This design was run with a modified .lib file in place of the original IHP SG13G2 PDK's. Gate delays, capacitances and power were changed (see the excerpt below), so these are not the results of the original IHP SG13G2. The PDK's .lef, .gds and wire RC files are unchanged.

===== src/rtl/sys_defs.sv =====
// Shared free-list sizing, storage typedef and port structs (NUM_PR, NUM_ARCH_TABLE, NUM_ROB, ZERO_REG overridable by macro).
// Latency: n/a (types and constants only).
// Backpressure: n/a.
`ifndef NUM_PR
`define NUM_PR 64
`endif
`ifndef NUM_ARCH_TABLE
`define NUM_ARCH_TABLE 32
`endif
`ifndef NUM_ROB
`define NUM_ROB 32
`endif
`ifndef ZERO_REG
`define ZERO_REG 31
`endif

package sys_defs;

  localparam int NUM_PR         = `NUM_PR;
  localparam int NUM_ARCH_TABLE = `NUM_ARCH_TABLE;
  localparam int NUM_ROB        = `NUM_ROB;
  localparam int ZERO_REG       = `ZERO_REG;

  // Physical registers not backing an architectural register at reset.
  // Must be a power of two so pointers wrap by plain overflow.
  localparam int NUM_FL = NUM_PR - NUM_ARCH_TABLE;

  localparam int PR_W   = $clog2(NUM_PR);
  localparam int ARCH_W = $clog2(NUM_ARCH_TABLE);
  localparam int ROB_W  = $clog2(NUM_ROB);
  localparam int FL_W   = $clog2(NUM_FL);
  localparam int PTR_W  = FL_W + 1;  // index plus wrap bit

  typedef logic [PR_W-1:0]   pr_tag_t;
  typedef logic [ARCH_W-1:0] arch_idx_t;
  typedef logic [ROB_W-1:0]  rob_idx_t;
  typedef logic [PTR_W-1:0]  fl_ptr_t;
  typedef logic [FL_W:0]     fl_cnt_t;

  // Free-list tag storage.
  typedef logic [PR_W-1:0] FL_t [NUM_FL];

  // Everything the dispatch/retire/recovery side hands the free list.
  typedef struct packed {
    logic      dispatch_en;
    arch_idx_t dest_idx;
    rob_idx_t  ROB_tail_idx;
    logic      retire_en;
    arch_idx_t retire_dest_idx;
    pr_tag_t   Told_idx;
    logic      rollback_en;
    rob_idx_t  ROB_rollback_idx;
  } FL_ROB_IN;

  // What the free list offers back to rename.
  typedef struct packed {
    pr_tag_t T_idx;
    logic    FL_valid;
    fl_cnt_t free_count;
  } FL_OUT;

  // Pointer increment: with a power-of-two depth, overflow into the top
  // bit is exactly the wrap-bit toggle.
  function automatic fl_ptr_t ptr_inc(input fl_ptr_t p);
    return p + fl_ptr_t'(1);
  endfunction

endpackage


===== src/rtl/free_list.sv =====
// Circular free list of physical register tags with per-ROB-slot head snapshots for rollback; optional FL_BYPASS_EN forwards a retiring tag when empty.
// Latency: T_idx/FL_valid/free_count are combinational from state; alloc/free/rollback take effect at the next clock edge.
// Backpressure: FL_valid low means no tag; dispatch with FL_valid low does not allocate.
module free_list
  import sys_defs::*;
(
  input  logic              clock,
  input  logic              reset,
  input  logic              en,
  input  logic              dispatch_en,
  input  logic [ARCH_W-1:0] dest_idx,
  input  logic [ROB_W-1:0]  ROB_tail_idx,
  input  logic              retire_en,
  input  logic [ARCH_W-1:0] retire_dest_idx,
  input  logic [PR_W-1:0]   Told_idx,
  input  logic              rollback_en,
  input  logic [ROB_W-1:0]  ROB_rollback_idx,
  output logic [PR_W-1:0]   T_idx,
  output logic              FL_valid,
  output logic [FL_W:0]     free_count
);

  FL_ROB_IN in_s;
  FL_OUT    out_s;

  FL_t     entry;
  fl_ptr_t head;
  fl_ptr_t tail;
  fl_ptr_t snapshot [NUM_ROB];

  fl_ptr_t count;
  fl_ptr_t head_nxt;
  logic    empty;
  logic    zero_dest;
  logic    bypass_hit;
  logic    alloc;
  logic    free;
  logic    bypass_take;
  logic    dispatch_any;

  assign in_s = {dispatch_en, dest_idx, ROB_tail_idx, retire_en,
                 retire_dest_idx, Told_idx, rollback_en, ROB_rollback_idx};

  // Allocation/free decisions and the offered tag.
  always_comb begin
    count     = tail - head;
    empty     = (count == '0);
    zero_dest = (in_s.dest_idx == arch_idx_t'(ZERO_REG));
    free      = en & in_s.retire_en &
                (in_s.retire_dest_idx != arch_idx_t'(ZERO_REG));
`ifdef FL_BYPASS_EN
    // Empty list: a tag being retired this cycle can be handed straight out.
    bypass_hit = empty & free;
`else
    bypass_hit = 1'b0;
`endif
    out_s.FL_valid   = ~empty | bypass_hit;
    out_s.free_count = fl_cnt_t'(count);

    alloc = en & in_s.dispatch_en & ~zero_dest & out_s.FL_valid &
            ~in_s.rollback_en;
    // A forwarded tag never enters storage, so neither pointer moves.
    bypass_take  = bypass_hit & alloc;
    dispatch_any = en & in_s.dispatch_en & ~in_s.rollback_en &
                   (zero_dest | alloc);
    head_nxt     = (alloc & ~bypass_take) ? ptr_inc(head) : head;

    if (in_s.dispatch_en & zero_dest) begin
      out_s.T_idx = pr_tag_t'(ZERO_REG);
    end else if (bypass_hit) begin
      out_s.T_idx = in_s.Told_idx;
    end else begin
      out_s.T_idx = entry[head[FL_W-1:0]];
    end
  end

  assign T_idx      = out_s.T_idx;
  assign FL_valid   = out_s.FL_valid;
  assign free_count = out_s.free_count;

  // Head/tail pointers: rollback restores head, frees still advance tail.
  always_ff @(posedge clock) begin
    if (reset) begin
      head <= '0;
      tail <= fl_ptr_t'(NUM_FL);
    end else if (en) begin
      if (in_s.rollback_en) begin
        head <= snapshot[in_s.ROB_rollback_idx];
      end else begin
        head <= head_nxt;
      end
      if (free & ~bypass_take) begin
        tail <= ptr_inc(tail);
      end
    end
  end

  // Tag storage: retired tags are appended at the tail.
  always_ff @(posedge clock) begin
    if (reset) begin
      for (int i = 0; i < NUM_FL; i++) begin
        entry[i] <= pr_tag_t'(NUM_ARCH_TABLE + i);
      end
    end else if (en & free & ~bypass_take) begin
      entry[tail[FL_W-1:0]] <= in_s.Told_idx;
    end
  end

  // Snapshot the post-dispatch head for every dispatching ROB slot.
  always_ff @(posedge clock) begin
    if (reset) begin
      for (int i = 0; i < NUM_ROB; i++) begin
        snapshot[i] <= '0;
      end
    end else if (dispatch_any) begin
      snapshot[in_s.ROB_tail_idx] <= head_nxt;
    end
  end

  // Retiring into a full list without a matching alloc would overwrite a live tag.
  a_no_overflow: assert property (@(posedge clock) disable iff (reset)
    !(free && !alloc && (count == fl_ptr_t'(NUM_FL))));

endmodule

===== config.mk =====
export PLATFORM = ihp-sg13g2
export DESIGN_NAME = free_list
export DESIGN_NICKNAME = d
export VERILOG_FILES = /design/src/rtl/sys_defs.sv /design/src/rtl/free_list.sv
export SDC_FILE = /design/constraint.sdc
export NUM_CORES = 1
export LEC_CHECK = 0
export ABC_AREA = 1
export BUFFER_PORTS_ARGS = -buffer_cell sg13g2_buf_2
export CORE_MARGIN = 25
export CORE_UTILIZATION = 50
export CTS_BUF_LIST = sg13g2_buf_4 sg13g2_buf_8
export CTS_CLUSTER_DIAMETER = 200
export CTS_CLUSTER_SIZE = 7
export DETAILED_ROUTE_END_ITERATION = 8
export HOLD_SLACK_MARGIN = 0.15
export LIB_FILES = /design/modified/sg13g2_stdcell_typ_1p20V_25C.lib
export PLACE_DENSITY_LB_ADDON = 0.1
export SYNTH_ARGS = -nofsm -noshare
export SYNTH_HDL_FRONTEND = slang
export SYNTH_SLANG_ARGS = --single-unit

===== constraint.sdc =====
create_clock -name clock -period 1.8 [get_ports clock]
set_input_delay 0.27 -clock clock [delete_from_list [all_inputs] [get_ports clock]]
set_output_delay 0.27 -clock clock [all_outputs]
set_load 0.02 [all_outputs]

===== ihp-sg13g2_excerpts/config.mk =====
# Excerpt of ihp-sg13g2/config.mk
# The design's config.mk overrides what is set with ?=.
export DONT_USE_CELLS += \
sg13g2_lgcp_1 \
sg13g2_sighold \
sg13g2_slgcp_1 \
sg13g2_dfrbp_2
export IO_PLACER_V ?= Metal2
export IO_PLACER_H ?= Metal3
export CORE_MARGIN ?= 17.5
export PLACE_DENSITY ?= 0.65
export MIN_ROUTING_LAYER    ?= Metal2
export MAX_ROUTING_LAYER    ?= Metal5

===== ihp-sg13g2_excerpts/tech.lef =====
# Excerpt of ihp-sg13g2/lef/sg13g2_tech.lef
LAYER Metal1
  TYPE ROUTING ;
  DIRECTION HORIZONTAL ;
  PITCH 0.42 ;
  WIDTH 0.16 ;
END Metal1
LAYER Metal2
  TYPE ROUTING ;
  DIRECTION VERTICAL ;
  PITCH 0.48 ;
  WIDTH 0.20 ;
END Metal2
LAYER Metal3
  TYPE ROUTING ;
  DIRECTION HORIZONTAL ;
  PITCH 0.42 ;
  WIDTH 0.20 ;
END Metal3
LAYER Metal4
  TYPE ROUTING ;
  DIRECTION VERTICAL ;
  PITCH 0.48 ;
  WIDTH 0.20 ;
END Metal4
LAYER Metal5
  TYPE ROUTING ;
  DIRECTION HORIZONTAL ;
  PITCH 0.42 ;
  WIDTH 0.20 ;
END Metal5
# Excerpt of ihp-sg13g2/lef/sg13g2_stdcell.lef
SITE CoreSite
  CLASS CORE ;
  SIZE 0.48 BY 3.78 ;
END CoreSite

===== ihp-sg13g2_excerpts/setRC.tcl =====
# Excerpt of ihp-sg13g2/setRC.tcl
# Resistance in kohm and capacitance in pF, per um of wire. Final timing uses extracted values instead.
set_layer_rc -layer Metal2 -resistance 2.53519E-03 -capacitance 1.69121E-04
set_layer_rc -layer Metal3 -resistance 1.54329E-03 -capacitance 1.82832E-04
set_layer_rc -layer Metal4 -resistance 6.31424E-04 -capacitance 1.66454E-04
set_layer_rc -layer Metal5 -resistance 6.84051E-04 -capacitance 8.57431E-05
set_wire_rc -signal -resistance 2.07259E-03 -capacitance 1.73072E-04
set_wire_rc -clock -resistance 2.48603E-03 -capacitance 1.44812E-04

===== ihp-sg13g2_excerpts/modified/cells.lib =====
/* Modified .lib (not the original IHP SG13G2 values) */
/* An excerpt, not the whole library; the values are the modified ones that the flow read. Cells:
   for some kinds of gate, the type with the most total area after synthesis (run 1). Some cells of
   the worst setup path after layout (run 1) are included. Delay tables are given for some arcs of
   that path, cut to the rows and columns near its slews and loads. Where several tables fit an
   arc's edges, the slowest sets its delay; tables that set no delay on this path are left out. The
   other tables are samples, cut to their first index points. Everything else is left out. */
/* /design/modified/sg13g2_stdcell_typ_1p20V_25C.lib (modified) */
library (sg13g2_stdcell_typ_1p20V_25C) {
  delay_model : table_lookup;
  capacitive_load_unit (1,pf);
  leakage_power_unit : "1pW";
  time_unit : "1ns";
  voltage_unit : "1V";
  input_threshold_pct_fall : 50;
  input_threshold_pct_rise : 50;
  nom_voltage : 1.2;
  output_threshold_pct_fall : 50;
  output_threshold_pct_rise : 50;
  slew_lower_threshold_pct_fall : 20;
  slew_lower_threshold_pct_rise : 20;
  slew_upper_threshold_pct_fall : 80;
  slew_upper_threshold_pct_rise : 80;
  power_lut_template (POWER_7x7ds1) {
    variable_1 : input_transition_time;
    variable_2 : total_output_net_capacitance;
  }
  lu_table_template (TIMING_DELAY_7x7ds1) {
    variable_1 : input_net_transition;
    variable_2 : total_output_net_capacitance;
  }
  power_lut_template (passive_POWER_7x1ds1) {
    variable_1 : input_transition_time;
  }
  cell (sg13g2_a21oi_1) {
    area : 9.072;
    cell_leakage_power : 112.187;
    pin (Y) {
      direction : "output";
      function : "!((A1*A2)+B1)";
      timing () {
        related_pin : "B1";
        timing_sense : negative_unate;
        timing_type : combinational;
        when : "(A1 * !A2)";
        cell_rise (TIMING_DELAY_7x7ds1) {
          index_1 ("0.0966, 0.174, 0.3294");
          index_2 ("0.001, 0.0234");
          values ( \
            "0.0536057, 0.159839", \
            "0.0660471, 0.185042", \
            "0.0828307, 0.23005" \
          );
        }
      }
    }
    pin (A1) {
      direction : "input";
      capacitance : 0.00253169;
    }
    pin (A2) {
      direction : "input";
      capacitance : 0.00256157;
    }
    pin (B1) {
      direction : "input";
      capacitance : 0.00241776;
    }
  }
  cell (sg13g2_and2_1) {
    area : 9.072;
    cell_leakage_power : 222.928;
    pin (X) {
      direction : "output";
      function : "(A*B)";
      timing () {
        related_pin : "A";
        timing_sense : positive_unate;
        timing_type : combinational;
        cell_rise (TIMING_DELAY_7x7ds1) {
          index_1 ("0.0186, 0.0966");
          index_2 ("0.001, 0.0234");
          values ( \
            "0.0450823, 0.0918558", \
            "0.0669713, 0.114407" \
          );
        }
      }
    }
    pin (A) {
      direction : "input";
      capacitance : 0.00249171;
    }
    pin (B) {
      direction : "input";
      capacitance : 0.0024854;
    }
  }
  cell (sg13g2_buf_1) {
    area : 7.2576;
    cell_leakage_power : 162.166;
    pin (X) {
      direction : "output";
      function : "A";
    }
    pin (A) {
      direction : "input";
      capacitance : 0.00242183;
    }
  }
  cell (sg13g2_dfrbpq_1) {
    area : 48.9888;
    cell_leakage_power : 464.57;
    pin (Q) {
      direction : "output";
      function : "IQ";
      timing () {
        related_pin : "CLK";
        timing_sense : non_unate;
        timing_type : rising_edge;
        cell_rise (TIMING_DELAY_7x7ds1) {
          index_1 ("0.0186, 0.0966");
          index_2 ("0.001, 0.0234");
          values ( \
            "0.0922241, 0.130718", \
            "0.114391, 0.153224" \
          );
        }
      }
    }
    pin (CLK) {
      direction : "input";
      capacitance : 0.00301895;
      internal_power () {
        rise_power (passive_POWER_7x1ds1) {
          index_1 ("0.0186, 0.0966");
          values ( \
            "0.00806416, 0.00778216" \
          );
        }
      }
    }
    pin (D) {
      direction : "input";
      capacitance : 0.00154739;
    }
    pin (RESET_B) {
      direction : "input";
      capacitance : 0.00554446;
    }
    ff (IQ,IQN) {
      clear : "RESET_B'";
      clocked_on : "CLK";
      next_state : "D";
    }
  }
  cell (sg13g2_dlygate4sd3_1) {
    area : 16.3296;
    pin (X) {
      direction : "output";
      function : "A";
      timing () {
        related_pin : "A";
        timing_sense : positive_unate;
        timing_type : combinational;
        cell_rise (TIMING_DELAY_7x7ds1) {
          index_1 ("0.0186, 0.0966");
          index_2 ("0.001, 0.0234, 0.039");
          values ( \
            "0.303645, 0.3722, 0.411662", \
            "0.339389, 0.407978, 0.447368" \
          );
        }
      }
    }
    pin (A) {
      direction : "input";
      capacitance : 0.00160687;
    }
  }
  cell (sg13g2_inv_1) {
    area : 5.4432;
    cell_leakage_power : 54.1828;
    pin (Y) {
      direction : "output";
      function : "!(A)";
    }
    pin (A) {
      direction : "input";
      capacitance : 0.00364166;
    }
  }
  cell (sg13g2_inv_2) {
    area : 7.2576;
    pin (Y) {
      direction : "output";
      function : "!(A)";
      timing () {
        related_pin : "A";
        timing_sense : negative_unate;
        timing_type : combinational;
        cell_fall (TIMING_DELAY_7x7ds1) {
          index_1 ("0.0186, 0.0966");
          index_2 ("0.001, 0.0468, 0.078");
          values ( \
            "0.0166107, 0.0688002, 0.10191", \
            "0.0328494, 0.112559, 0.148838" \
          );
        }
      }
    }
    pin (A) {
      direction : "input";
      capacitance : 0.0072071;
    }
  }
  cell (sg13g2_mux2_1) {
    area : 18.144;
    cell_leakage_power : 248.802;
    pin (X) {
      direction : "output";
      function : "(!S*A0)+(S*A1)";
      timing () {
        related_pin : "A0";
        timing_sense : positive_unate;
        timing_type : combinational;
        cell_rise (TIMING_DELAY_7x7ds1) {
          index_1 ("0.0186, 0.0966");
          index_2 ("0.001, 0.0234");
          values ( \
            "0.0707639, 0.134018", \
            "0.102573, 0.166126" \
          );
        }
      }
    }
    pin (A0) {
      direction : "input";
      capacitance : 0.0025303;
    }
    pin (A1) {
      direction : "input";
      capacitance : 0.002625;
    }
    pin (S) {
      direction : "input";
      capacitance : 0.00459578;
    }
  }
  cell (sg13g2_nand2_1) {
    area : 7.2576;
    cell_leakage_power : 119.431;
    pin (Y) {
      direction : "output";
      function : "!(A*B)";
      timing () {
        related_pin : "A";
        timing_sense : negative_unate;
        timing_type : combinational;
        cell_rise (TIMING_DELAY_7x7ds1) {
          index_1 ("0.0966, 0.174, 0.3294");
          index_2 ("0.001, 0.0234");
          values ( \
            "0.0485132, 0.143759", \
            "0.060139, 0.181272", \
            "0.0747417, 0.23941" \
          );
        }
      }
      internal_power () {
        related_pin : "B";
        rise_power (POWER_7x7ds1) {
          index_1 ("0.0186, 0.0966, 0.174");
          index_2 ("0.001, 0.0234, 0.039");
          values ( \
            "0.00163043, 0.00175375, 0.00173312", \
            "0.00150292, 0.00163996, 0.00164431", \
            "0.00160016, 0.00158842, 0.00161944" \
          );
        }
      }
    }
    pin (A) {
      direction : "input";
      capacitance : 0.00305909;
    }
    pin (B) {
      direction : "input";
      capacitance : 0.00315681;
    }
  }
  cell (sg13g2_nor2_1) {
    area : 7.2576;
    cell_leakage_power : 89.5574;
    pin (Y) {
      direction : "output";
      function : "!(A+B)";
      timing () {
        related_pin : "B";
        timing_sense : negative_unate;
        timing_type : combinational;
        cell_rise (TIMING_DELAY_7x7ds1) {
          index_1 ("0.0186, 0.0966, 0.174");
          index_2 ("0.001, 0.0234, 0.039, 0.0648");
          values ( \
            "0.0379248, 0.179636, 0.276035, 0.434616", \
            "0.0624006, 0.217411, 0.313918, 0.473109", \
            "0.0756214, 0.253, 0.350884, 0.509999" \
          );
        }
      }
    }
    pin (A) {
      direction : "input";
      capacitance : 0.0031319;
    }
    pin (B) {
      direction : "input";
      capacitance : 0.00300663;
    }
  }
  cell (sg13g2_o21ai_1) {
    area : 9.072;
    cell_leakage_power : 157.034;
    pin (Y) {
      direction : "output";
      function : "!((A1+A2)*B1)";
      timing () {
        related_pin : "B1";
        timing_sense : negative_unate;
        timing_type : combinational;
        when : "(!A1 * A2)";
        cell_fall (TIMING_DELAY_7x7ds1) {
          index_1 ("0.0186, 0.0966");
          index_2 ("0.001, 0.0234");
          values ( \
            "0.0204568, 0.0840321", \
            "0.0343835, 0.110486" \
          );
        }
      }
      internal_power () {
        related_pin : "B1";
        rise_power (POWER_7x7ds1) {
          index_1 ("0.0186, 0.0966, 0.174");
          index_2 ("0.001, 0.0234, 0.039");
          values ( \
            "0.00113925, 0.00148473, 0.0014796", \
            "0.00103608, 0.00132595, 0.00135217", \
            "0.00113583, 0.00122864, 0.00132037" \
          );
        }
      }
    }
    pin (A1) {
      direction : "input";
      capacitance : 0.00323669;
    }
    pin (A2) {
      direction : "input";
      capacitance : 0.00320698;
    }
    pin (B1) {
      direction : "input";
      capacitance : 0.00308124;
    }
  }
  cell (sg13g2_or3_1) {
    area : 12.7008;
    cell_leakage_power : 181.665;
    pin (X) {
      direction : "output";
      function : "(A+B+C)";
      timing () {
        related_pin : "A";
        timing_sense : positive_unate;
        timing_type : combinational;
        cell_rise (TIMING_DELAY_7x7ds1) {
          index_1 ("0.0186, 0.0966");
          index_2 ("0.001, 0.0234, 0.039");
          values ( \
            "0.0419617, 0.0859281, 0.11434", \
            "0.0685373, 0.11276, 0.141146" \
          );
        }
      }
    }
    pin (A) {
      direction : "input";
      capacitance : 0.00236075;
    }
    pin (B) {
      direction : "input";
      capacitance : 0.00230014;
    }
    pin (C) {
      direction : "input";
      capacitance : 0.0021868;
    }
  }
  cell (sg13g2_tiehi) {
    area : 7.2576;
    cell_leakage_power : 66.776;
    pin (L_HI) {
      direction : "output";
      function : "1";
    }
  }
  cell (sg13g2_xnor2_1) {
    area : 14.5152;
    cell_leakage_power : 249.302;
    pin (Y) {
      direction : "output";
      function : "!(A^B)";
      timing () {
        related_pin : "A";
        timing_sense : non_unate;
        timing_type : combinational;
        cell_rise (TIMING_DELAY_7x7ds1) {
          index_1 ("0.0186, 0.0966");
          index_2 ("0.001, 0.0234, 0.039");
          values ( \
            "0.0533082, 0.182687, 0.27082", \
            "0.080299, 0.214211, 0.302701" \
          );
        }
      }
    }
    pin (A) {
      direction : "input";
      capacitance : 0.00702724;
    }
    pin (B) {
      direction : "input";
      capacitance : 0.00636039;
    }
  }
}

(results with the modified .lib)
Word-level counts from Yosys, hierarchy flattened
Memory sizes are Yosys's and may differ from the RTL's. A register that Yosys moved wholly into a read port is not among the register bits.
Index checks and enable logic that the tools add are counted.
{"block": "totals", "regBits": 12, "output_inout_bits": 13, "memories": 2, "input_bits": 32, "elab_cells": 46, "ramBits": 384}
{"memory": "entry", "depth": 32, "word_bits": 6, "rd": 1, "rd_ports_with_merged_regs": 1, "write_ports": 32, "line_no": "free_list.sv:26", "text": "FL_t entry;"}
{"memory": "snapshot", "depth": 32, "word_bits": 6, "rd": 1, "rd_ports_with_merged_regs": 0, "write_ports": 32, "line_no": "free_list.sv:29", "text": "fl_ptr_t snapshot [NUM_ROB];"}
{"block": "op_classes", "bitwise_logic": 14, "add_sub_neg": 3, "eq_ne": 2, "n_reduce_logical": 4, "muxes": 19}
{"op": "two-way mux 6 bit", "n": 5}
{"op": "two-way mux 5 bit", "n": 4}
{"op": "adder 6 x 1 -> 6 bit, second input constant", "n": 2}
{"op": "OR reduction 6 bit", "n": 2}
{"op": "bitwise AND 1 bit", "n": 10}
{"op": "two-way mux 1 bit", "n": 10}
{"op": "zero test 6 bit", "n": 1}
{"op": "subtractor 6 bit", "n": 1}
{"op": "equality test 5 bit, second input constant", "n": 1}
{"op": "!= test 5 bit, second input constant", "n": 1}
{"op": "inverter 1 bit", "n": 3}
{"op": "AND reduction 2 bit", "n": 1}
{"op": "bitwise OR 1 bit", "n": 1}

Longest topological paths before layout
Gate-level depths: netlist (run 1).
{"block": "depth", "depth_word": 12, "ltp_mapped": 18, "depth_no_buf": 17}

Least setup slack after synthesis (run 1)
No wires, ideal clock.
{"block": "synth_path", "path_type": "in2reg", "start": "input port rollback_en", "end": "memory snapshot[10][5] (netlist bit)", "path_buffers": 5, "stages": 14, "path_slack_ns": 0.368, "setup_time_ns": 0.072, "required_time_ns": 1.728, "arrival_time_ns": 1.360, "cell_sequence": "buf_1 nor3_1 inv_1 nor2_1 inv_1 or4_1 buf_2 or3_1 buf_2 o21ai_1 nand2_1 buf_1 buf_2 o21ai_1"}
{"element": "start: declaration", "line_no": "free_list.sv:16", "text": "input logic rollback_en,"}
{"element": "end: declaration", "line_no": "free_list.sv:29"}

The excerpt's cells in the synthesized netlist (run 1)
{"lib_cell": "dfrbpq_1", "n": 401, "area_um2": 19644.5}
{"lib_cell": "o21ai_1", "n": 488, "area_um2": 4427.1}
{"lib_cell": "nand2_1", "n": 335, "area_um2": 2431.3}
{"lib_cell": "inv_1", "n": 436, "area_um2": 2373.2}
{"lib_cell": "a21oi_1", "n": 227, "area_um2": 2059.3}
{"lib_cell": "buf_1", "n": 153, "area_um2": 1110.4}
{"lib_cell": "nor2_1", "n": 125, "area_um2": 907.2}
{"lib_cell": "inv_2", "n": 28, "area_um2": 203.2}
{"lib_cell": "xnor2_1", "n": 7, "area_um2": 101.6}
{"lib_cell": "and2_1", "n": 11, "area_um2": 99.8}
{"lib_cell": "mux2_1", "n": 3, "area_um2": 54.4}
{"lib_cell": "or3_1", "n": 3, "area_um2": 38.1}
{"lib_cell": "tiehi", "n": 1, "area_um2": 7.3}
{"lib_cell": "other types (22)", "n": 341, "area_um2": 3707.5}
{"lib_cell": "total", "n": 2559, "area_um2": 37165.0}

Slew, load and delay along the final worst setup path (run 1)
With extracted wires. A load is pins plus wire; the timer also models wire resistance, so a delay can differ from the table's value at that load.
{"block": "layout_launch", "path_type": "in2reg", "port_arrival_ns": 0.2700}
{"lib_cell": "dlygate4sd3_1", "arc": "A to X", "edges": "rise to rise", "wire_delay_in_ns": 0.0002, "in_slew_ns": 0.0003, "fanout": 1, "load_cap_pF": 0.0105, "cell_delay_ns": 0.3242, "t_out_ns": 0.5944}
{"lib_cell": "buf_2", "arc": "A to X", "edges": "rise to rise", "wire_delay_in_ns": 0.0002, "in_slew_ns": 0.0543, "fanout": 3, "load_cap_pF": 0.0135, "cell_delay_ns": 0.0812, "t_out_ns": 0.6759}
{"lib_cell": "nand2_1", "arc": "A to Y", "edges": "rise to fall", "wire_delay_in_ns": 0.0001, "in_slew_ns": 0.0343, "fanout": 1, "load_cap_pF": 0.0147, "cell_delay_ns": 0.1049, "t_out_ns": 0.7809}
{"lib_cell": "a21oi_1", "arc": "B1 to Y", "edges": "fall to rise", "wire_delay_in_ns": 0.0004, "in_slew_ns": 0.1046, "fanout": 2, "load_cap_pF": 0.0161, "cell_delay_ns": 0.1272, "t_out_ns": 0.9084}
{"lib_cell": "inv_1", "arc": "A to Y", "edges": "rise to fall", "wire_delay_in_ns": 0.0003, "in_slew_ns": 0.1211, "fanout": 3, "load_cap_pF": 0.0134, "cell_delay_ns": 0.0869, "t_out_ns": 0.9956}
{"lib_cell": "nor2_1", "arc": "B to Y", "edges": "fall to rise", "wire_delay_in_ns": 0.0001, "in_slew_ns": 0.0647, "fanout": 2, "load_cap_pF": 0.0092, "cell_delay_ns": 0.1068, "t_out_ns": 1.1025}
{"lib_cell": "inv_1", "arc": "A to Y", "edges": "rise to fall", "wire_delay_in_ns": 0.0001, "in_slew_ns": 0.1032, "fanout": 2, "load_cap_pF": 0.0072, "cell_delay_ns": 0.0604, "t_out_ns": 1.1630}
{"lib_cell": "nor2_1", "arc": "B to Y", "edges": "fall to rise", "wire_delay_in_ns": 0.0001, "in_slew_ns": 0.0411, "fanout": 1, "load_cap_pF": 0.0076, "cell_delay_ns": 0.0882, "t_out_ns": 1.2512}
{"lib_cell": "inv_2", "arc": "A to Y", "edges": "rise to fall", "wire_delay_in_ns": 0.0000, "in_slew_ns": 0.0872, "fanout": 5, "load_cap_pF": 0.0415, "cell_delay_ns": 0.0977, "t_out_ns": 1.3489}
{"lib_cell": "nor2_1", "arc": "B to Y", "edges": "fall to rise", "wire_delay_in_ns": 0.0006, "in_slew_ns": 0.0828, "fanout": 6, "load_cap_pF": 0.0307, "cell_delay_ns": 0.2554, "t_out_ns": 1.6050}
{"lib_cell": "nor2_1", "arc": "B to Y", "edges": "rise to fall", "wire_delay_in_ns": 0.0008, "in_slew_ns": 0.2847, "fanout": 6, "load_cap_pF": 0.0265, "cell_delay_ns": 0.2152, "t_out_ns": 1.8209}
{"lib_cell": "nand2_1", "arc": "A to Y", "edges": "fall to rise", "wire_delay_in_ns": 0.0002, "in_slew_ns": 0.1506, "fanout": 1, "load_cap_pF": 0.0036, "cell_delay_ns": 0.0698, "t_out_ns": 1.8909}
{"lib_cell": "o21ai_1", "arc": "B1 to Y", "edges": "rise to fall", "wire_delay_in_ns": 0.0000, "in_slew_ns": 0.0544, "fanout": 1, "load_cap_pF": 0.0046, "cell_delay_ns": 0.0381, "t_out_ns": 1.9291}
{"block": "layout_capture", "arrival_time_ns": 1.9291, "required_time_ns": 2.0281, "path_slack_ns": 0.0990}

(results with the modified .lib)
==> metrics.md, run 1 <==
| Metric | Value |
|---|---|
| Worst Path Max Fanout | 6 |
| Vias in the first global route | 18097 |
| Status | finished, violations left |
| Number of remaining DRC errors | 0 |
| Vias per cell | 5.81 |
| Final setup vio count | 0 |
| Switching Fraction | 22.9% |
| Max Root-Sink Buffers | 3 |
| Critical Path AT | 1930 ps |
| Relative slew slack | 83.8% |
| Synthesized flop and latch total | 401 |
| Post-Layout Cell Count | 3175 |
| Final TNS setup | 0 ps |
| Sequential Area | 19700 um2 |
| Layout area overhead | 16.6% |
| # diodes | 0 |
| Via count | 18455 |
| Most common cell after layout, fill and taps aside | o21ai_1 |
| Path type of the worst setup path | in -> reg |
| DR WL/cell | 25.8 um |
| Crit-path max cell delay | 320 ps |
| Combinational group share of total power | 8.0% |
| Global-route wire length before repair | 125000 um |
| Crit-path slowest cell | dlygate4sd3_1 |
| Clock share of power | 35.4% |
| Sequential share of the synthesized area | 52.9% |
| Yosys warns | 1 |
| PD cells | 351 nW/um2 |
| Core area | 73000 um2 |
| Hold Vio Cnt, Final | 0 |
| Sw Pwr | 3.48 mW |
| Core Rows | 71 |
| Fin crit period | 1700 ps |
| Clock slew at reported path FFs | 30 ps |
| Area occupied by multi-input gates | 13400 um2 |
| Initial Util | 50.9% |
| Max-fanout violation count | 1 |
| Clk_skew | 15.0 ps |
| CP Capture Type | flop |
| VDD IR max | 11200 uV |
| CP bufs+invs | 5 |
| CP Cell Sequence | dlygate4sd3_1 -> buf_2 -> nand2_1 -> a21oi_1 -> inv_1 -> nor2_1 -> inv_1 -> nor2_1 -> inv_2 -> nor2_1 -> nor2_1 -> nand2_1 -> o21ai_1 |
| Worst-Skew Late Latency | 310 ps |
| Hold Path Class | reg -> reg |
| Total of max-cap violations | 0 |
| Clk root buf | buf_8 |
| Power share of the sequential group | 56.6% |
| Failing checks | fanout limit |
| IO buf count | 44 |
| Post-DRT Antenna Nets | 0 |
| Pin count of the biggest net entering global routing | 17 |
| Internal power | 11.7 mW |
| Well Taps | 0 |
| Full die area | 104000 um2 |
| Initial DRT Pass Iterations | 5 |
| Htree depth | 4 |
| Final Max Slew Viols | 0 |
| CTS Buf Count | 75 |
| Filler instances | 4065 |
| Final net count | 3202 |
| Metal4 Routed Length | 4810 um |
| Detailed Place HPWL | 63000 um |
| Detailed-route wire length | 82100 um |
| Metal3 wire len | 33800 um |
| Initial antenna violation count | 1 |
| TritonCTS clock tree | done |
| Total gr overflow | 0 |
| Crit start category | primary input |
| Peak Freq | 588 MHz |
| Die X | 323 um |
| IO Pins | 45 |
| Cells after synthesis | 2559 |
| CP top delay family | simple AND/OR/NAND/NOR gates |
| Most frequent cells in the layout | 488 x o21ai_1, 431 x inv_1, 401 x tiehi, 397 x dfrbpq_1, 332 x nand2_1 |
| Die height | 323 um |
| Share of layout cells above drive strength 1 | 10.5% |
| P_leak | 2320 nW |
| Detailed Route Iter0 Violations | 1218 |
| Fin crit share | 94.5% |
| Placed cells | 3065 |
| Overall power | 15.2 mW |
| GRT Total Usage | 10.3% |
| Metal2 Wirelength | 43400 um |
| CP most frequent cell | nor2_1 |
| Worst EP required | 2030 ps |
| Least-Margin Pin Slew | 407 ps |
| Post-Syn Area | 37200 um2 |
| Avg Inst Size Synth | 14.5 um2 |
| Synth cell types | 35 |
| Num Clock Sinks | 401 |
| GPL Wtd Cong | 0.494 |
per-stage QoR:
step	utilization, %	setup WS (ps)	instance area, um2	hold slack (ps)
2_1_floorplan	-	368	40100	164
3_3_place_gp	56.1	-10.2	41000	178
3_5_place_dp	56.1	-64.3	41000	180
4_1_cts	59.0	11.1	43100	164
5_1_grt	59.3	-7.21	43300	157
6_report	59.3	99.0	43300	186
state kept, by name (all words and copies together) (netlist names), named ones only:
| register | cells |
|---|---|
| entry | 192 |
| head | 6 |
| snapshot | 192 |
| tail | 6 |
per-layer routing:
layer	track usage (%)	share of wire, %
Metal5	0	0.0024
Metal2	26.3	53
Metal3	15.4	41
Metal4	0.583	5.9
path summary, 6_finish.rpt:
check                              from                             to  slack (ps)  cells past startpoint
max                                  en     entry[19][2]$_SDFFCE_PN0P_         100                     13
min          entry[25][4]$_SDFFCE_PN1P_     entry[25][4]$_SDFFCE_PN1P_         190                      2
max reg2reg        tail[1]$_SDFFE_PP0P_  snapshot[13][0]$_SDFFCE_PN0P_         150                     19
min reg2reg  entry[25][4]$_SDFFCE_PN1P_     entry[25][4]$_SDFFCE_PN1P_         190                      2
tightest hold or removal path, cell delays in order (launching register included):
cell and delay, ps:
dfrbpq_1 100, inv_1 30, a22oi_1 30
synthesized netlist by cell type:
cell type | number | area (um2)
o21ai_1 | 488 | 4430
inv_1 | 436 | 2370
dfrbpq_1 | 401 | 19600
nand2_1 | 335 | 2430
a21oi_1 | 227 | 2060
buf_1 | 153 | 1110
a22oi_1 | 126 | 1370
nor2_1 | 125 | 907
nor2_2 | 70 | 762
nand3_1 | 40 | 363
nor3_1 | 29 | 263
inv_2 | 28 | 203
buf_2 | 14 | 127
and2_1 | 11 | 99.8
a221oi_1 | 10 | 145
inv_4 | 10 | 109
nand2_2 | 9 | 98.0
a21o_1 | 7 | 88.9
xnor2_1 | 7 | 102
buf_8 | 6 | 142
a21oi_2 | 3 | 43.5
mux2_1 | 3 | 54.4
or2_1 | 3 | 27.2
or3_1 | 3 | 38.1
nand2b_1 | 2 | 18.1
nand3b_1 | 2 | 25.4
nor2b_1 | 2 | 18.1
xor2_1 | 2 | 29.0
and3_1 | 1 | 12.7
buf_4 | 1 | 14.5
inv_8 | 1 | 18.1
nor4_1 | 1 | 10.9
or2_2 | 1 | 10.9
or4_1 | 1 | 14.5
tiehi | 1 | 7.26
kinds of logic after synthesis:
kind of cell | after synthesis | synth area share (%)
mux | 3 | 0.146
compound gates | 861 | 21.9
other cells | 1 | 0.0195
xor+xnor | 9 | 0.352
simple gates | 635 | 13.7
flops | 401 | 52.9
buf+inv | 649 | 11.0
final cells by class:
type                    instances  area share, %
tie cells                     401           6.72
inverters                     475           6.27
clock buffers                  81           4.41
flip-flops and latches        401           45.3
multi-input cells            1508           31.0
repair buffers                308           6.23
clock inverters                 1         0.0251
timing repair:
action / in CTS / in global routing
hold buffers: 3 / 0
hold endpoints to repair: 5 / 0
setup buffers: 3 / 23
gates cloned: 0 / 0
pin swaps: 3 / 6
resized for setup: 5 / 29
setup endpoints to repair: 51 / 224
power groups by stage:
stage                     logic (mW)  registers (mW)  clock network (mW)
after detailed placement        1.17            8.68                   0
after CTS                       1.19            8.60                5.44
after global placement          1.17            8.68                   0
after global routing            1.36            8.60                5.82
after floorplan                0.737            8.65                   0
final                           1.22            8.61                5.39
No activity file was read; power rests on OpenSTA's default activity.
==> run 2, diff against run 1 <==
--- a/config.mk
+++ b/config.mk
@@ -8,7 +8,7 @@
 export ABC_AREA = 1
 export BUFFER_PORTS_ARGS = -buffer_cell sg13g2_buf_2
 export CORE_MARGIN = 25
-export CORE_UTILIZATION = 50
+export CORE_UTILIZATION = 25
 export CTS_BUF_LIST = sg13g2_buf_4 sg13g2_buf_8
 export CTS_CLUSTER_DIAMETER = 200
 export CTS_CLUSTER_SIZE = 7
@@ -16,6 +16,7 @@
 export HOLD_SLACK_MARGIN = 0.15
 export LIB_FILES = /design/modified/sg13g2_stdcell_typ_1p20V_25C.lib
 export PLACE_DENSITY_LB_ADDON = 0.1
+export REMOVE_ABC_BUFFERS = 1
 export SYNTH_ARGS = -nofsm -noshare
 export SYNTH_HDL_FRONTEND = slang
 export SYNTH_SLANG_ARGS = --single-unit
(results with the modified .lib)
==> run 2 against run 1 <==
The flow still finishes with violations (fanout limit). Count of clock-buffer cells in the layout stayed put. Maximum frequency is 0.76% higher. Hold slack hardly changed. Utilization is 30 points lower. Final area is 1.1% higher. Worst setup slack better by 13 ps. Non-clock buffer count is 22 higher. First-iteration DRC count is 33% lower. Register-to-register slack better by 20 ps. Via count is 2.5% lower. Critical path type is now reg -> out. Largest cell class unchanged.
==> metrics.md, run 2 (synthesis gave the netlist of run 1 again) <==
| Metric | Value |
|---|---|
| Status | finished, violations left |
| Failing checks | fanout limit |
| Num Clock Sinks | 401 (unchanged) |
| RSZ-0062 raised after global routing | true |
| Final Max Slew Viols | 0 (unchanged) |
| Clk_skew | 23.2 ps (+8.12 ps) |
| Crit-path max cell delay | 180 ps (-140 ps) |
| Core Rows | 101 (+42%) |
| Hold Path Class | reg -> reg |
| Max Root-Sink Buffers | 3 (unchanged) |
| Core area | 147000 um2 (+100%) |
| Fin crit period | 1690 ps (-12.8 ps) |
| Critical Path AT | 1420 ps (-510 ps) |
| # diodes | 0 (unchanged) |
| Most frequent cells in the layout | 488 x o21ai_1, 432 x inv_1, 401 x tiehi, 396 x dfrbpq_1, 331 x nand2_1 |
| Area after detailed placement | 41400 um2 (+0.97%) |
| TritonCTS clock tree | done |
| Final instance area | 43800 um2 (+1.1%) |
| Filler instances | 10052 (+150%) |
| GRT Total Usage | 6.63% (-3.6 points) |
| Min-delay src | entry[3][5]$_SDFFCE_PN1P_ |
| R2R depth | 16 (-3) |
| Reg-to-reg endpoint | snapshot[8][3]$_SDFFCE_PN0P_ |
| Initial Util | 25.3% (-26 points) |
| Final TNS setup | 0 ps (unchanged) |
| Post-Layout Cell Count | 3197 (+0.69%) |
| Detailed Place HPWL | 75400 um (+20%) |
| Path type of the worst setup path | reg -> out |
| Global-route wire length before repair | 142000 um (+14%) |
| Crit-path slowest cell | a221oi_1 |
| Well Taps | 0 (unchanged) |
| VDD IR max | 7210 uV (-35%) |
| Crit start category | flop |
| Max-fanout violation count | 1 (unchanged) |
| CP Capture Type | primary output |
| Number of remaining DRC errors | 0 (unchanged) |
| Overall power | 15.5 mW (+1.8%) |
| Initial antenna violation count | 0 (-1) |
| Post-DRT Antenna Nets | 0 (unchanged) |
| IO Pins | 45 (unchanged) |
| R2R Path Start | head[0]$_SDFFE_PP0P_ |
| Pin count of the biggest net entering global routing | 17 (unchanged) |
| Total gr overflow | 0 (unchanged) |
| Relative slew slack | 81.6% (-2.2 points) |
| Htree depth | 4 (unchanged) |
| CP top delay family | buffers and inverters |
| Most common cell after layout, fill and taps aside | o21ai_1 |
| Full die area | 190000 um2 (+82%) |
| Worst Path Max Fanout | 8 (+2) |
| GPL Wtd Cong | 0.494 (about the same) |
| Total of max-cap violations | 0 (unchanged) |
| Clk root buf | buf_8 |
| Die height | 436 um (+35%) |
| Vias per cell | 5.63 (-3.2%) |
| R2R setup slack | 170 ps (+20 ps) |
| Final net count | 3224 (+0.69%) |
| Final WS setup | 112 ps (+12.8 ps) |
| CP bufs+invs | 4 (-1) |
| Detailed Route Iter0 Violations | 822 (-33%) |
| Pre-CTS setup slack | 5.08 ps (+69.4 ps) |
| P_leak | 7560 nW (+230%) |
| PD cells | 354 nW/um2 (+0.72%) |
| Biggest regs | entry x192, snapshot x192 |
| Worst EP required | 1530 ps (-500 ps) |
| DR WL/cell | 30.6 um (+18%) |
| Peak Freq | 592 MHz (+0.76%) |
| Via count | 17991 (-2.5%) |
| CTS Buf Count | 75 (unchanged) |
| Fin crit share | 93.8% (-0.71 points) |
| IO buf count | 44 (unchanged) |
| Worst hold stages | 2 (unchanged) |
| Clock slew at reported path FFs | 30 ps (about the same) |
| Share of layout cells above drive strength 1 | 11.5% (+1.1 points) |
| Initial DRT Pass Iterations | 4 (-1) |
| Worst-Skew Late Latency | 340 ps (+30 ps) |
| Final setup vio count | 0 (unchanged) |
| Hold Path Sink | entry[3][5]$_SDFFCE_PN1P_ |
| Vias in the first global route | 18746 (+3.6%) |
| Layout area overhead | 17.9% |
| Die X | 436 um (+35%) |
| Hold Vio Cnt, Final | 0 (unchanged) |
| Placed cells | 3096 (+1.0%) |
| Detailed-route wire length | 97800 um (+19%) |
| Least-Margin Pin Slew | 461 ps (+54.0 ps) |
| CP Cell Sequence | buf_4 -> buf_2 -> buf_4 -> a21oi_1 -> o21ai_1 -> nand3_1 -> a221oi_1 -> o21ai_1 -> buf_2 |
## run 2: routing by layer
metal / wire [um] / vias up / GRT usage (%) / share of wire (%)
Metal1: - / 9478 / - / -
Metal2: 50600 / 8256 / 15.5 / 52
Metal3: 45200 / 255 / 11.2 / 46
Metal4: 2090 / 2 / 0.195 / 2.1
Metal5: 2 / - / 0 / 0.0020
## run 2: layout make-up
| class | instances | area (um2) | share of cell area (%) |
|---|---|---|---|
| Sequential cell | 401 | 19700 | 44.9 |
| Multi-Input combinational cell | 1508 | 13500 | 30.8 |
| Timing Repair Buffer | 330 | 3120 | 7.12 |
| Tie cell | 401 | 2910 | 6.64 |
| Inverter | 475 | 2720 | 6.20 |
| Clock buffer | 81 | 1910 | 4.36 |
| Clock inverter | 1 | 10.9 | 0.0249 |
## run 2: worst max-delay path by stage
| stage | endpoint | slack (ps) | startpoint | cells past startpoint |
|---|---|---|---|---|
| floorplan | T_idx[5] | -530 | flop | 6 |
| global placement | snapshot[16][4]$_SDFFCE_PN0P_ | -4 | en | 13 |
| detailed placement | snapshot[16][4]$_SDFFCE_PN0P_ | 5 | en | 13 |
| CTS | T_idx[2] | 0.4 | flop | 9 |
| global route | T_idx[2] | -70 | flop | 10 |
| finish | T_idx[4] | 110 | flop | 9 |
## run 2: tightest hold or removal path: cells and delay by family, from the launching register on
kind / cells / cell delay (ps)
buffers and inverters: 1 / 30
AOI/OAI and AO/OA: 1 / 30
DFF: 1 / 100
## run 2: stage by stage
stage / hold WS, ps / utilization [%]
floorplan: 164 / -
global placement: 178 / 28.2
detailed placement: 181 / 28.2
CTS: 187 / 29.6
global route: 181 / 29.8
finish: 186 / 29.8
## run 2: power breakdown
group / internal, mW / switching (mW) / total [mW]
Sequential: 8.57 / 0.0349 / 8.61
Clock: 2.85 / 2.68 / 5.55
Combinational: 0.348 / 0.992 / 1.34
Total: 11.8 / 3.71 / 15.5
## run 2: repair_timing
| item | in CTS | in global routing |
|---|---|---|
| setup buffers | 0 | 16 |
| gates cloned | 0 | 0 |
| hold buffers | 4 | 0 |
| pin swaps | 7 | 26 |
| hold endpoints to repair | 16 | 0 |
| resized for setup | 24 | 41 |
| setup endpoints to repair | 6 | 149 |
==> run 3, diff against run 2 <==
--- a/config.mk
+++ b/config.mk
@@ -6,16 +6,15 @@
 export NUM_CORES = 1
 export LEC_CHECK = 0
 export ABC_AREA = 1
-export BUFFER_PORTS_ARGS = -buffer_cell sg13g2_buf_2
 export CORE_MARGIN = 25
 export CORE_UTILIZATION = 25
 export CTS_BUF_LIST = sg13g2_buf_4 sg13g2_buf_8
 export CTS_CLUSTER_DIAMETER = 200
 export CTS_CLUSTER_SIZE = 7
 export DETAILED_ROUTE_END_ITERATION = 8
-export HOLD_SLACK_MARGIN = 0.15
+export DONT_BUFFER_PORTS = 1
 export LIB_FILES = /design/modified/sg13g2_stdcell_typ_1p20V_25C.lib
-export PLACE_DENSITY_LB_ADDON = 0.1
+export PLACE_DENSITY_LB_ADDON = 0.3
 export REMOVE_ABC_BUFFERS = 1
 export SYNTH_ARGS = -nofsm -noshare
 export SYNTH_HDL_FRONTEND = slang
(results with the modified .lib)
==> run 3 against run 2 <==
The run still ends with fanout limit unresolved. First-iteration DRC count shrank 3.3%. Largest power group unchanged. Die area is the same. Clock skew shrank 16 ps.
==> metrics.md, run 3 (synthesis gave the netlist of run 1 again) <==
| Metric | Value |
|---|---|
| Status | finished, violations left |
| Failing checks | fanout limit |
| DR WL/cell | 28.0 um (-8.5%) |
| Vias in the first global route | 17933 (-4.3%) |
| Worst Path Max Fanout | 4 (-4) |
| TritonCTS clock tree | done |
| IO Pins | 45 (unchanged) |
| Share of layout cells above drive strength 1 | 8.67% (-2.9 points) |
| Detailed-route wire length | 86200 um (-12%) |
| Overall power | 15.2 mW (-2.1%) |
| Final Util | 28.9% (-0.92 points) |
| PD cells | 357 nW/um2 (+1.0%) |
| Detailed Route Iter0 Violations | 795 (-3.3%) |
| Hold Vio Cnt, Final | 0 (unchanged) |
| Filler instances | 10037 (-0.15%) |
| Most common cell after layout, fill and taps aside | o21ai_1 |
| R2R depth | 16 (unchanged) |
| Fin crit share | 93.6% (-0.16 points) |
| Full die area | 190000 um2 (unchanged) |
| Total gr overflow | 0 (unchanged) |
| Worst EP required | 1530 ps (about the same) |
| Well Taps | 0 (unchanged) |
| Metal3 wire len | 42300 um (-6.4%) |
| Total of max-cap violations | 0 (unchanged) |
| Final net count | 3107 (-3.6%) |
| Worst-Skew Late Latency | 310 ps (-30 ps) |
| Crit start category | primary input |
| Detailed Place HPWL | 63000 um (-16%) |
| IO buf count | 0 (-100%) |
| Fin crit period | 1690 ps (-2.86 ps) |
| Clk root buf | buf_8 |
| Initial antenna violation count | 0 (unchanged) |
| # diodes | 0 (unchanged) |
| Metal4 Routed Length | 1800 um (-14%) |
| Critical Path AT | 1420 ps (about the same) |
| Layout area overhead | 14.2% |
| Die height | 436 um (unchanged) |
| Most frequent cells in the layout | 488 x o21ai_1, 435 x inv_1, 401 x tiehi, 399 x dfrbpq_1, 334 x nand2_1 |
| Biggest regs | entry x192, snapshot x192 |
| Final TNS setup | 0 ps (unchanged) |
| Initial DRT Pass Iterations | 5 (+1) |
| Path type of the worst setup path | in -> out |
| Peak Freq | 593 MHz (+0.17%) |
| Hold Path Class | in -> reg |
| Global-route wire length before repair | 128000 um (-9.7%) |
| Metal2 Wirelength | 42100 um (-17%) |
| Number of remaining DRC errors | 0 (unchanged) |
| Area after detailed placement | 40300 um2 (-2.8%) |
| CTS Buf Count | 75 (unchanged) |
| Final instance area | 42400 um2 (-3.1%) |
| VDD IR max | 6580 uV (-8.7%) |
| Pin count of the biggest net entering global routing | 103 (+86) |
| Worst hold stages | 2 (unchanged) |
| Relative slew slack | 77.6% (-4.0 points) |
| Core area | 147000 um2 (unchanged) |
| Via count | 17265 (-4.0%) |
| GRT Total Usage | 5.83% (-0.80 points) |
| Vias per cell | 5.61 (-0.39%) |
| Core Rows | 101 (unchanged) |
| Die X | 436 um (unchanged) |
| Least-Margin Pin Slew | 562 ps (+101 ps) |
| Final Max Slew Viols | 0 (unchanged) |
| Clock slew at reported path FFs | 30 ps (about the same) |
| Final setup vio count | 0 (unchanged) |
| P_leak | 7640 nW (+1.0%) |
| GPL Wtd Cong | 0.496 (+0.47%) |
| Fin Hold WS | 38.0 ps (-148 ps) |
| Clk_skew | 7.42 ps (-15.7 ps) |
| Post-DRT Antenna Nets | 0 (unchanged) |
| Initial Util | 25.3% (unchanged) |
| CP Capture Type | primary output |
| Htree depth | 4 (unchanged) |
| Max-fanout violation count | 1 (unchanged) |
| Num Clock Sinks | 401 (unchanged) |
| Max Root-Sink Buffers | 3 (unchanged) |
run 3: changes by cell type in the layout (fill, tap and decap cells not counted), moves of 5 or more:
cell / change
a21oi_1: +5
a21oi_2: -5
buf_4: -11
buf_2: -61
buf_8: -14
buf_1: -29
run 3: path summary, 6_finish.rpt:
check / startpoint / end / slack (ps)
setup / recovery: dest_idx[1] / T_idx[0] / 110
hold / removal: Told_idx[1] / entry[17][1]$_SDFFCE_PN0P_ / 40
setup reg to reg: tail[0]$_SDFFE_PP0P_ / snapshot[25][2]$_SDFFCE_PN0P_ / 150
hold reg to reg: tail[5]$_SDFFE_PP1P_ / tail[5]$_SDFFE_PP1P_ / 180
run 3: stage by stage:
| step | setup slack [ps] | instances |
|---|---|---|
| global placement | 41.8 | 2985 |
| CTS | 2.15 | 3067 |
| global route | -2.38 | 3080 |
| floorplan | -527 | 2785 |
| finish | 115 | 3080 |
| detailed placement | -3.80 | 2985 |
run 3: metal layers:
metal,GRT usage (%),vias to the layer above,part of all wire [%]
Metal1,-,9231,-
Metal2,12.7,7771,49
Metal3,10.7,263,49
Metal4,0.0285,0,2.1
Metal5,0,-,0
run 3: layout make-up:
type	count	area, um2	share of cell area, %
Sequential cell	401	19600	46.3
Tie cell	401	2910	6.86
Inverter	475	2710	6.38
Clock inverter	1	10.9	0.0256
Clock buffer	81	1910	4.50
Multi-Input combinational cell	1508	13400	31.6
Timing Repair Buffer	213	1830	4.31
run 3: where the power goes:
part           switching [mW]  internal [mW]  total, mW
Clock                    2.62           2.85       5.48
Combinational           0.825          0.254       1.08
Sequential             0.0279           8.57       8.60
Total                    3.48           11.7       15.2
run 3: critical path: stages:
cell	delay, ps
inv_1	20
nor4_1	160
buf_1	140
inv_1	50
nor2_1	430
inv_1	200
o21ai_1	150
run 3: timing repair:
action                     in CTS  in global routing
gates cloned                    0                  0
setup endpoints to repair      18                 64
setup buffers                   0                 11
resized for setup               9                 24
hold endpoints to repair        0                  3
pin swaps                       1                 14
hold buffers                    0                  2
